[config.mk]
export PLATFORM = ihp-sg13g2
export DESIGN_NAME = chain_seq_ctrl
export DESIGN_NICKNAME = d
export VERILOG_FILES = /design/src/rtl/chain_seq_ctrl.sv
export SDC_FILE = /design/constraint.sdc
export NUM_CORES = 1
export LEC_CHECK = 0
export ABC_CLOCK_PERIOD_IN_PS = 2770
export BUFFER_PORTS_ARGS = -buffer_cell sg13g2_buf_2
export CAP_MARGIN = 40
export CORE_UTILIZATION = 25
export CTS_BUF_LIST = sg13g2_buf_8 sg13g2_buf_16
export CTS_CLUSTER_SIZE = 8
export DETAILED_ROUTE_END_ITERATION = 7
export PLACE_DENSITY_LB_ADDON = 0.2
export SYNTH_ARGS = -nofsm -noshare
export SYNTH_HDL_FRONTEND = slang
export SYNTH_SLANG_ARGS = --single-unit
[constraint.sdc]
create_clock -name clk -period 2.77 [get_ports clk]
set_input_delay 0.554 -clock clk [delete_from_list [all_inputs] [get_ports clk]]
set_output_delay 0.554 -clock clk [all_outputs]
set_load 0.01 [all_outputs]
[src/rtl/chain_seq_ctrl.sv]
// Run sequencer for the PRBS -> tx filter -> noise -> ch filter -> AA filter chain.
// Latency: all outputs registered; each output reflects the FSM state of the same cycle.
// Backpressure: none; i_stop aborts at any busy cycle, i_start is honoured only in IDLE.
//
// Ports:
//   clk, i_reset (async, active-high)
//   i_start / i_stop            host run control (start pulse, stop level)
//   i_phase_sel / i_n_symbols   run configuration, latched on an accepted start
//   o_soft_rst                  sync reset to the datapath (IDLE, FLUSH, DONE)
//   o_en_sym                    baud strobe, one per OVERSAMP clocks in WARMUP/RUN
//   o_samp_valid                decimated-phase strobe during RUN
//   o_busy / o_done             run in progress / one-clock completion pulse
//   o_sym_count                 symbols captured in the current or last run
// Build option: define CHAIN_SEQ_AUTORESTART_EN to make DONE re-enter FLUSH with the
// same N and phase (i_stop high in DONE returns to IDLE instead).
module chain_seq_ctrl #(
    parameter int OVERSAMP  = 4,
    parameter int NB_NSYM   = 24,
    parameter int FLUSH_CYC = 8,
    parameter int PIPE_LAT  = 40,
    parameter int NB_PHASE  = 2
) (
    input  logic                clk,
    input  logic                i_reset,
    input  logic                i_start,
    input  logic                i_stop,
    input  logic [NB_PHASE-1:0] i_phase_sel,
    input  logic [NB_NSYM-1:0]  i_n_symbols,
    output logic                o_soft_rst,
    output logic                o_en_sym,
    output logic                o_samp_valid,
    output logic                o_busy,
    output logic                o_done,
    output logic [NB_NSYM-1:0]  o_sym_count
);

    localparam int TMAX = (PIPE_LAT > FLUSH_CYC) ? PIPE_LAT : FLUSH_CYC;
    localparam int TW   = $clog2(TMAX) + 1;
    localparam logic [TW-1:0]       FLUSH_LAST = TW'(FLUSH_CYC - 1);
    localparam logic [TW-1:0]       WARM_LAST  = TW'(PIPE_LAT - 1);
    localparam logic [NB_PHASE-1:0] CNT_LAST   = NB_PHASE'(OVERSAMP - 1);

    typedef enum logic [2:0] {S_IDLE, S_FLUSH, S_WARMUP, S_RUN, S_DONE} state_t;

    state_t              state_q, state_d;
    logic [TW-1:0]       tmr_q, tmr_d;
    logic [NB_PHASE-1:0] cnt_q, cnt_d;
    logic [NB_PHASE-1:0] phase_q, phase_d;
    logic [NB_NSYM-1:0]  n_q, n_d;
    logic [NB_NSYM-1:0]  sym_count_q, sym_count_d;
    logic                soft_rst_q, soft_rst_d;
    logic                en_sym_q, en_sym_d;
    logic                samp_vld_q, samp_vld_d;
    logic                busy_q, busy_d;
    logic                done_q, done_d;

    // State register (and every other flop)
    always_ff @(posedge clk or posedge i_reset) begin
        if (i_reset) begin
            state_q     <= S_IDLE;
            tmr_q       <= '0;
            cnt_q       <= '0;
            phase_q     <= '0;
            n_q         <= '0;
            sym_count_q <= '0;
            soft_rst_q  <= 1'b1;
            en_sym_q    <= 1'b0;
            samp_vld_q  <= 1'b0;
            busy_q      <= 1'b0;
            done_q      <= 1'b0;
        end else begin
            state_q     <= state_d;
            tmr_q       <= tmr_d;
            cnt_q       <= cnt_d;
            phase_q     <= phase_d;
            n_q         <= n_d;
            sym_count_q <= sym_count_d;
            soft_rst_q  <= soft_rst_d;
            en_sym_q    <= en_sym_d;
            samp_vld_q  <= samp_vld_d;
            busy_q      <= busy_d;
            done_q      <= done_d;
        end
    end

    // Next-state logic
    always_comb begin
        state_d = state_q;
        case (state_q)
            S_IDLE: begin
                if (i_start && !i_stop) state_d = S_FLUSH;
            end
            S_FLUSH: begin
                if (i_stop)                   state_d = S_IDLE;
                else if (tmr_q == FLUSH_LAST) state_d = S_WARMUP;
            end
            S_WARMUP: begin
                if (i_stop)                  state_d = S_IDLE;
                else if (tmr_q == WARM_LAST) state_d = S_RUN;
            end
            S_RUN: begin
                // sym_count_q already includes the strobe currently on o_samp_valid
                if (i_stop)
                    state_d = S_IDLE;
                else if (samp_vld_q && (n_q != '0) && (sym_count_q == n_q))
                    state_d = S_DONE;
            end
            S_DONE: begin
`ifdef CHAIN_SEQ_AUTORESTART_EN
                state_d = i_stop ? S_IDLE : S_FLUSH;
`else
                state_d = S_IDLE;
`endif
            end
            default: state_d = S_IDLE;
        endcase
    end

    // Datapath and registered-output next values, all aligned to state_d
    always_comb begin
        tmr_d       = tmr_q;
        cnt_d       = '0;
        phase_d     = phase_q;
        n_d         = n_q;
        sym_count_d = sym_count_q;

        // Phase timer restarts on every state change, counts only while it matters
        if (state_d != state_q)
            tmr_d = '0;
        else if (state_q == S_FLUSH || state_q == S_WARMUP)
            tmr_d = tmr_q + 1'b1;

        // Baud counter holds at 0 outside WARMUP/RUN so WARMUP opens on a strobe,
        // and runs uninterrupted across the WARMUP -> RUN boundary
        if (state_q == S_WARMUP || state_q == S_RUN)
            cnt_d = (cnt_q == CNT_LAST) ? '0 : cnt_q + 1'b1;

        if (state_q == S_IDLE && state_d == S_FLUSH) begin
            phase_d = i_phase_sel;
            n_d     = i_n_symbols;
        end

        soft_rst_d = (state_d == S_IDLE) || (state_d == S_FLUSH) || (state_d == S_DONE);
        busy_d     = (state_d == S_FLUSH) || (state_d == S_WARMUP) || (state_d == S_RUN);
        done_d     = (state_d == S_DONE);
        en_sym_d   = ((state_d == S_WARMUP) || (state_d == S_RUN)) && (cnt_d == '0);
        samp_vld_d = (state_d == S_RUN) && (cnt_d == phase_q);

        if (state_d == S_FLUSH && state_q != S_FLUSH)
            sym_count_d = '0;
        else if (samp_vld_d && (sym_count_q != '1))
            sym_count_d = sym_count_q + 1'b1;
    end

    assign o_soft_rst   = soft_rst_q;
    assign o_en_sym     = en_sym_q;
    assign o_samp_valid = samp_vld_q;
    assign o_busy       = busy_q;
    assign o_done       = done_q;
    assign o_sym_count  = sym_count_q;

endmodule

==> results, run 1 <==
- The area of the die is 37900 um2.
- The flow ran to the end, but the final reports show violations.
- The antenna diode count is 0.
- The die outline width is 195 um.
- Of the available clock period, the critical path in the final layout requires 71.0%.
- In this run the static leakage power is 1.09 uW.
- Summed over its instances, the top area cell type makes up 50.8% of the synthesized netlist area.
- The routed layout has 2918 vias.
- In this run the worst hold path is classified as register to register.
- The total clock buffers created by CTS is 17.
- The library cells used most frequently in the layout, excluding fill and tap cells, are sg13g2_dfrbpq_1, sg13g2_buf_2, sg13g2_inv_1, sg13g2_xor2_1, sg13g2_mux2_1.
- In the synthesized netlist the dominant register cell turns out to be sg13g2_dfrbpq_1.
- The maximum operating frequency is 0.508 GHz.
- The kind of start point of the critical path is a register.
- The arrival time at the worst endpoint is 2.13 ns.
- In this run the count of I/O pins placed on the die edge is 59.
- Across the run, the number of max-cap violations was 0.
- The floorplan core area is 24600 um2.
- After global routing the overflow that remains totals 0.
- The final hold violation count is 0.
- The max-fanout violation count came to 1.
- The CTS H-tree depth is 4.
- In this run the core area contains 41 standard-cell rows.
- The combined area of all synthesized cells is 6370 um2.
- Dividing the detail-routed wire length by the instance count gives 32.2 um.
- The clock transition at the registers of the reported paths is 0.03 ns.
- Adding up every negative setup slack in the final design gives 0 ns.
- The buffer levels on the longest clock path is 2.
- Setup repair after global routing left no endpoint under its margin.
- Including well taps, the total number of placed cells is 425.
- The critical-path cell with the highest stage delay is sg13g2_nand4_1.
- The power density relative to cell area is 374 nW/um2.
- In this run, synthesis produced a sequential element count of 66.
- The tree built by TritonCTS fans out to 66 sinks.
- The placed wire-length estimate after detailed placement is 11.6 mm.
- The number of distinct library cells after synthesis is 30.
- The final net count is 474.
- The design area is 7780 um2.
- The final reports fail on max-fanout violations.
- The starting utilization of the core area is 25.9%.
- Excluding fillers, the count of instances in the completed layout stands at 456.
- The placed instances occupy a cell area of 6950 um2.
- Across the placement rows, the number of tap cells is 0.
- Each instance of the synthesized netlist takes up on average 17.9 um2.
- Walking the worst path, the cells encountered are nor4_1, nand4_1, nor2_1, or4_1, nand4_1, buf_1, buf_1, or3_1, a21oi_1.
- The number of DRC markers after the initial detailed-route iteration is 136.
- The first global-routing pass estimated 22.7 mm of wire.
- The number of global-route vias before repair is 3162.
- The pin count of the biggest net entering global routing is 17.
- The cell family contributing the most delay on the critical path is simple AND/OR/NAND/NOR gates.
- The actual transition at the worst max-transition pin is 0.424 ns.
- The sum of routed wire length over all layers is 14.7 mm.
- After detailed routing, the number of remaining DRC violations is 0.
- The clock tree root driver cell is sg13g2_buf_8.
- The post-route netlist has 16.9% of its cells at a drive strength greater than 1.
- In this run the vertical extent of the chip is 195 um.
- The endpoint class of the critical path is a register.
- The buffers inserted during post-CTS setup optimization is 0.
- The number of setup violations in the final report is 0.
- The maximum cell stage delay along the critical path is 0.28 ns.
- The minimum period implied by the final worst setup slack is 1.97 ns.
- For this run, the number of Yosys warnings is 1.
- The share of synthesized area occupied by flip-flops and latches is 50.8%.
- Gates resized during post-CTS repair numbered 0.
- Dividing the detail-routed via count by the number of cells gives 6.40.
- The number of instances in the synthesized netlist is 356.
- The number of buffers and inverters on the critical path is 2.
- The overall fraction of global-route tracks in use is 5.34%.
- The count of port buffers added during placement is 58.
- At the later pin of the worst-skew pair, clock insertion delay measures 0.29 ns.
- Leaving out fill and tap cells, the most frequent cell in the layout is sg13g2_dfrbpq_1.
- The worst path required time is 2.93 ns.
- The total power draw is 2910 uW.
- The worst-case clock skew is 0.00591 ns.
- At the end of routability-driven placement, the weighted congestion stood at 0.508.
- The most area-hungry cell type in the Yosys netlist is sg13g2_dfrbpq_1.
- Compared with the post-synthesis result, the final layout area differs by 22.2%.
- The worst setup path is of the register to register kind.
- After clock tree synthesis, the flow added hold-fix buffers numbering 0.
- The number of max-slew violations in the final report is 0.
- The detail route stage leaves a number of antenna-violating nets equal to 0.
- The first detailed-routing pass took 4 iterations.
- In this run the tightest slew margin relative to its limit is 83.1%.
- Of all nets on the critical path, the largest fanout is 8.
- The CTS tree is done.
- IR analysis of the VDD net gives a maximum drop of 7820 uV.
- The number of antenna violations at the first check in global routing is 0.
- Counting every net in the synthesized netlist gives 386.
- By area the synthesized netlist is led by sg13g2_dfrbpq_1, sg13g2_mux2_1, sg13g2_xor2_1.
flip-flops by register name, indices dropped and copies added, names as in the netlist:
signal and flops:
cnt_q 2, n_q 24, o_busy 1, o_done 1, o_en_sym 1, o_samp_valid 1, o_soft_rst 1, o_sym_count 24
phase_q 2, state_q 2, tmr_q 7
worst paths after layout:
path | cells past startpoint | start | slack [ns] | to
setup reg to reg | 9 | n_q[1] | 0.80 | o_sym_count[10]
max in group asynchronous | 4 | i_reset | 1.60 | o_sym_count[3]
min in group asynchronous | 2 | i_reset | 0.59 | o_en_sym
setup / recovery | 9 | n_q[1] | 0.80 | o_sym_count[10]
hold reg to reg | 1 | cnt_q[0] | 0.31 | cnt_q[0]
hold / removal | 1 | cnt_q[0] | 0.31 | cnt_q[0]
worst reg2reg max path, stage delays in order, from the launching register on:
cell and delay, ns:
sg13g2_dfrbpq_1 0.20, sg13g2_nor4_1 0.22, sg13g2_nand4_1 0.15, sg13g2_nor2_1 0.18, sg13g2_or4_1 0.18, sg13g2_nand4_1 0.28
sg13g2_buf_1 0.21, sg13g2_buf_1 0.18, sg13g2_or3_1 0.16, sg13g2_a21oi_1 0.08
Yosys cell counts (4+ instances only):
master           count
sg13g2_or2_1         4
sg13g2_inv_1        14
sg13g2_or3_1         6
sg13g2_a21oi_1      23
sg13g2_nor2_1       20
sg13g2_buf_1         7
sg13g2_o21ai_1      16
sg13g2_dfrbpq_1     66
sg13g2_nand3_1      16
sg13g2_xor2_1       28
sg13g2_a21o_1        4
sg13g2_nand3b_1      6
sg13g2_nand4_1      11
sg13g2_xnor2_1       8
sg13g2_nand2_1      23
sg13g2_nor3_1       19
sg13g2_mux2_1       27
sg13g2_and2_1       10
sg13g2_and4_1        5
sg13g2_nand2b_1      7
sg13g2_nor2b_1       6
sg13g2_nor4_1       18
power breakdown:
part / internal, uW / switching [uW] / total (uW)
Combinational: 109 / 91.6 / 201
Sequential: 1400 / 61.5 / 1460
Clock: 878 / 361 / 1240
final cells by class:
type	count	area (um2)
clock buffers	17	749
clock inverters	14	76.2
fillers	1629	16800
inverters	14	76.2
multi-input cells	266	2960
flip-flops and latches	66	3230
repair buffers	79	679
logic make-up (layout without fill, tap and decap cells):
logic type,Yosys count,count (layout),share of synthesized area [%]
muxes,27,27,7.69
and+or+nand+nor,157,157,23.7
DFF,66,66,50.8
buffers and inverters,24,124,2.65
xor gates and xnor gates,36,36,8.21
AOI/OAI and AO/OA,46,46,6.98
per-stage QoR:
step,hold slack (ns),utilization (%),worst slack (ns)
4_1_cts,0.318,31.6,0.789
6_report,0.314,31.6,0.803
5_1_grt,0.328,31.6,0.593
3_3_place_gp,0.300,28.2,0.810
3_5_place_dp,0.310,28.2,0.778
2_1_floorplan,0.281,-,0.854
per-layer routing:
| metal | wire length, um | GRT usage (%) |
|---|---|---|
| Metal5 | 0 | 0 |
| Metal3 | 6900 | 9.02 |
| Metal2 | 7610 | 12.7 |
| Metal4 | 183 | 0.0348 |
Power figures use the tool's default switching activity.
==> run 2: changes to the inputs <==
- ABC_CLOCK_PERIOD_IN_PS: 2770 -> 1800
- clock period: 2.77 -> 1.8 ns (I/O delays scaled with it)
==> run 2 against run 1 <==
Compared with the run above:
- the run still ends with max-fanout violations unresolved
- global-route usage is essentially flat
- hold slack worse by 0.056 ns
- final cell count grew 6.4%
- sequential share of layout area fell by 1.4 points
- critical path type unchanged
- largest power group unchanged
- critical path depth is 1 lower
- final area is 3.4% higher
- largest cell class unchanged
- clock skew is 0.0012 ns higher
- sequential power is 54% higher
- die area is the same
- first-iteration DRC count is 4.4% lower
- non-clock buffer count grew 29
==> results, run 2 (synthesized netlist as in run 1, its figures left out) <==
- The final antenna-violating net count is 0 (unchanged).
- The CTS H-tree depth is 4 (unchanged).
- The worst-case clock skew is 0.00711 ns (+0.00120 ns).
- The actual transition at the worst max-transition pin was 0.347 ns (-0.0761 ns).
- The final hold violation count is 0 (unchanged).
- The ratio of cells with drive above 1 in the final layout came to 18.1% (+1.3 points).
- The design area came to 8040 um2 (+3.4%).
- The hold buffer count at cts is 0 (unchanged).
- The clock tree root driver cell is sg13g2_buf_8.
- The worst setup path category is register to register.
- The average vias per placed instance is 6.24 (-2.5%).
- The TritonCTS sink count is 66 (unchanged).
- The class of the tightest hold or removal check is primary input to register.
- The clock transition at the registers of the reported paths came to 0.03 ns (about the same).
- The overall fraction of global-route tracks in use is 5.34% (about the same).
- The CTS tree is done.
- The endpoint class of the critical path is a register.
- The number of setup violations in the final report was 0 (unchanged).
- The number of max-slew violations in the final report was 0 (unchanged).
- The final net count was 503 (+6.1%).
- The final core area utilization is 32.7% (+1.1 points).
- The antenna diode count came to 0 (unchanged).
- The worst hold path begins at i_n_symbols[19].
- The number of DRC markers after the initial detailed-route iteration is 130 (-4.4%).
- The cell occurring most often along the worst timing path is sg13g2_nor4_1.
- The arrival time at the worst endpoint is 1.92 ns (-0.21 ns).
- The total vias in the final route is 3027 (+3.7%).
- The number of global-route vias before repair was 3222 (+1.9%).
- The total clock buffers created by CTS is 17 (unchanged).
- The max-fanout violation count is 1 (unchanged).
- The wire length per cell after detailed routing came to 30.1 um (-6.5%).
- Traced cell by cell, the critical path runs through xor2_1, nor4_1, nand3_1, nor4_1, nor3_1, buf_1, a21o_1, a21oi_1.
- STA classifies the critical path startpoint as a register.
- The area of the die came to 37900 um2 (unchanged).
- The pin count of the biggest net entering global routing is 17 (unchanged).
- The critical-path maximum fanout came to 7 (-1).
- The sum of routed wire length over all layers is 14.6 mm (-0.54%).
- The area added between synthesis and finish is 26.3%.
- The die outline width is 195 um (unchanged).
- The most frequent standard cell in the layout excluding fill and tap cells is sg13g2_dfrbpq_1.
- The maximum cell stage delay along the critical path is 0.34 ns (+0.06 ns).
- The maximum operating frequency is 0.574 GHz (+13%).
- The relative max-transition margin is 86.1% (+3.0 points).
- The placed standard-cell area came to 7180 um2 (+3.2%).
- The count of port buffers added during placement is 58 (unchanged).
- The power density relative to cell area came to 556 nW/um2 (+49%).
- In this run the critical register-to-register path is launched from o_sym_count[9].
- The DRC violation count after routing is 0 (unchanged).
- The minimum period implied by the final worst setup slack is 1.74 ns (-0.225 ns).
- The floorplan core area is 24600 um2 (unchanged).
- The site row count is 41 (unchanged).
- The number of detailed-route iterations in the first pass came to 4 (unchanged).
- The setup TNS came to 0 ns (unchanged).
- The total I/O pin count is 59 (unchanged).
- The starting utilization of the core area is 25.9% (unchanged).
- The total power draw is 4470 uW (+54%).
- Setup repair after global routing left no endpoint under its margin.
- The global-route wire length before repair is 22.6 mm (-0.16%).
- The checks that failed: max-fanout violations.
- The placed wire-length estimate after detailed placement is 11.8 mm (+2.0%).
- The worst ir drop on vdd came to 10400 uV (+33%).
- The source-to-sink clock delay at the later pin of the worst-skew pair came to 0.30 ns (about the same).
- The worst path required time came to 1.98 ns (-0.95 ns).
- The number of antenna violations at the first check in global routing is 0 (unchanged).
- The flow ran to the end, but the final reports show violations.
- The buffer levels on the longest clock path is 2 (unchanged).
- The die boundary height is 195 um (unchanged).
- The critical-path cell with the highest stage delay is sg13g2_nor4_1.
- The total number of tap cells is 0 (unchanged).
- In the layout the commonest cells are sg13g2_dfrbpq_1, sg13g2_buf_2, sg13g2_buf_1, sg13g2_inv_1, sg13g2_xor2_1.
- The startpoint of the worst setup timing path is o_sym_count[9].
- The part of the cycle the worst path needs was 96.8% (+26 points).
- The reported leakage power is 1.08 uW (-1.5%).
- The total overflow reported by the global router came to 0 (unchanged).
- The number of maximum-capacitance violations is 0 (unchanged).
- The placer congestion estimate came to 0.507 (-0.20%).
-- run 2: cell types whose count changed in the layout (fill, tap and decap cells not counted), sizes merged --
cell / change
buf: +29
-- run 2: cell type report --
| type | instances | area (um2) |
|---|---|---|
| flip-flops and latches | 66 | 3230 |
| repair buffers | 108 | 918 |
| multi-input cells | 266 | 2990 |
| clock inverters | 14 | 76.2 |
| fillers | 1632 | 16600 |
| clock buffers | 17 | 749 |
| inverters | 14 | 76.2 |
-- run 2: what timing repair did --
action | CTS | global route
resized for setup | 0 | 3
setup buffers | 0 | 2
endpoints found under the setup margin | 0 | 14
-- run 2: per-stage QoR --
stage,hold WS (ns),setup WS [ns],instances
6_report,0.257,0.0581,485
5_1_grt,0.213,0.000892,485
4_1_cts,0.236,0.0360,483
3_5_place_dp,0.316,0.0433,452
3_3_place_gp,0.304,0.0989,452
2_1_floorplan,0.281,0.0778,356
-- run 2: routing by layer --
layer	wire length, um	global-route usage (%)
Metal5	0	0
Metal4	171	0
Metal3	6830	9.01
Metal2	7610	12.7
-- run 2: worst max-delay path: cells and delay by family (launching register included) --
kind	cells	cell delay, ns
flops	1	0.28
compound gates	2	0.19
buf+inv	1	0.15
simple gates	4	0.87
xor+xnor	1	0.14
-- run 2: power breakdown --
| part | internal, uW | total (uW) | switching, uW |
|---|---|---|---|
| sequential | 2160 | 2250 | 94.8 |
| clock | 1350 | 1890 | 543 |
| combinational | 178 | 325 | 147 |
| total | 3690 | 4470 | 785 |
-- run 2: path summary, 6_finish.rpt --
check | depth (start not counted) | to | slack [ns]
setup reg to reg | 8 | o_sym_count[18] | 0.06
hold reg to reg | 1 | cnt_q[0] | 0.32
setup / recovery | 8 | o_sym_count[18] | 0.06
max in group asynchronous | 4 | o_sym_count[6] | 0.93
hold / removal | 2 | n_q[19] | 0.26
min in group asynchronous | 2 | o_sym_count[20] | 0.44
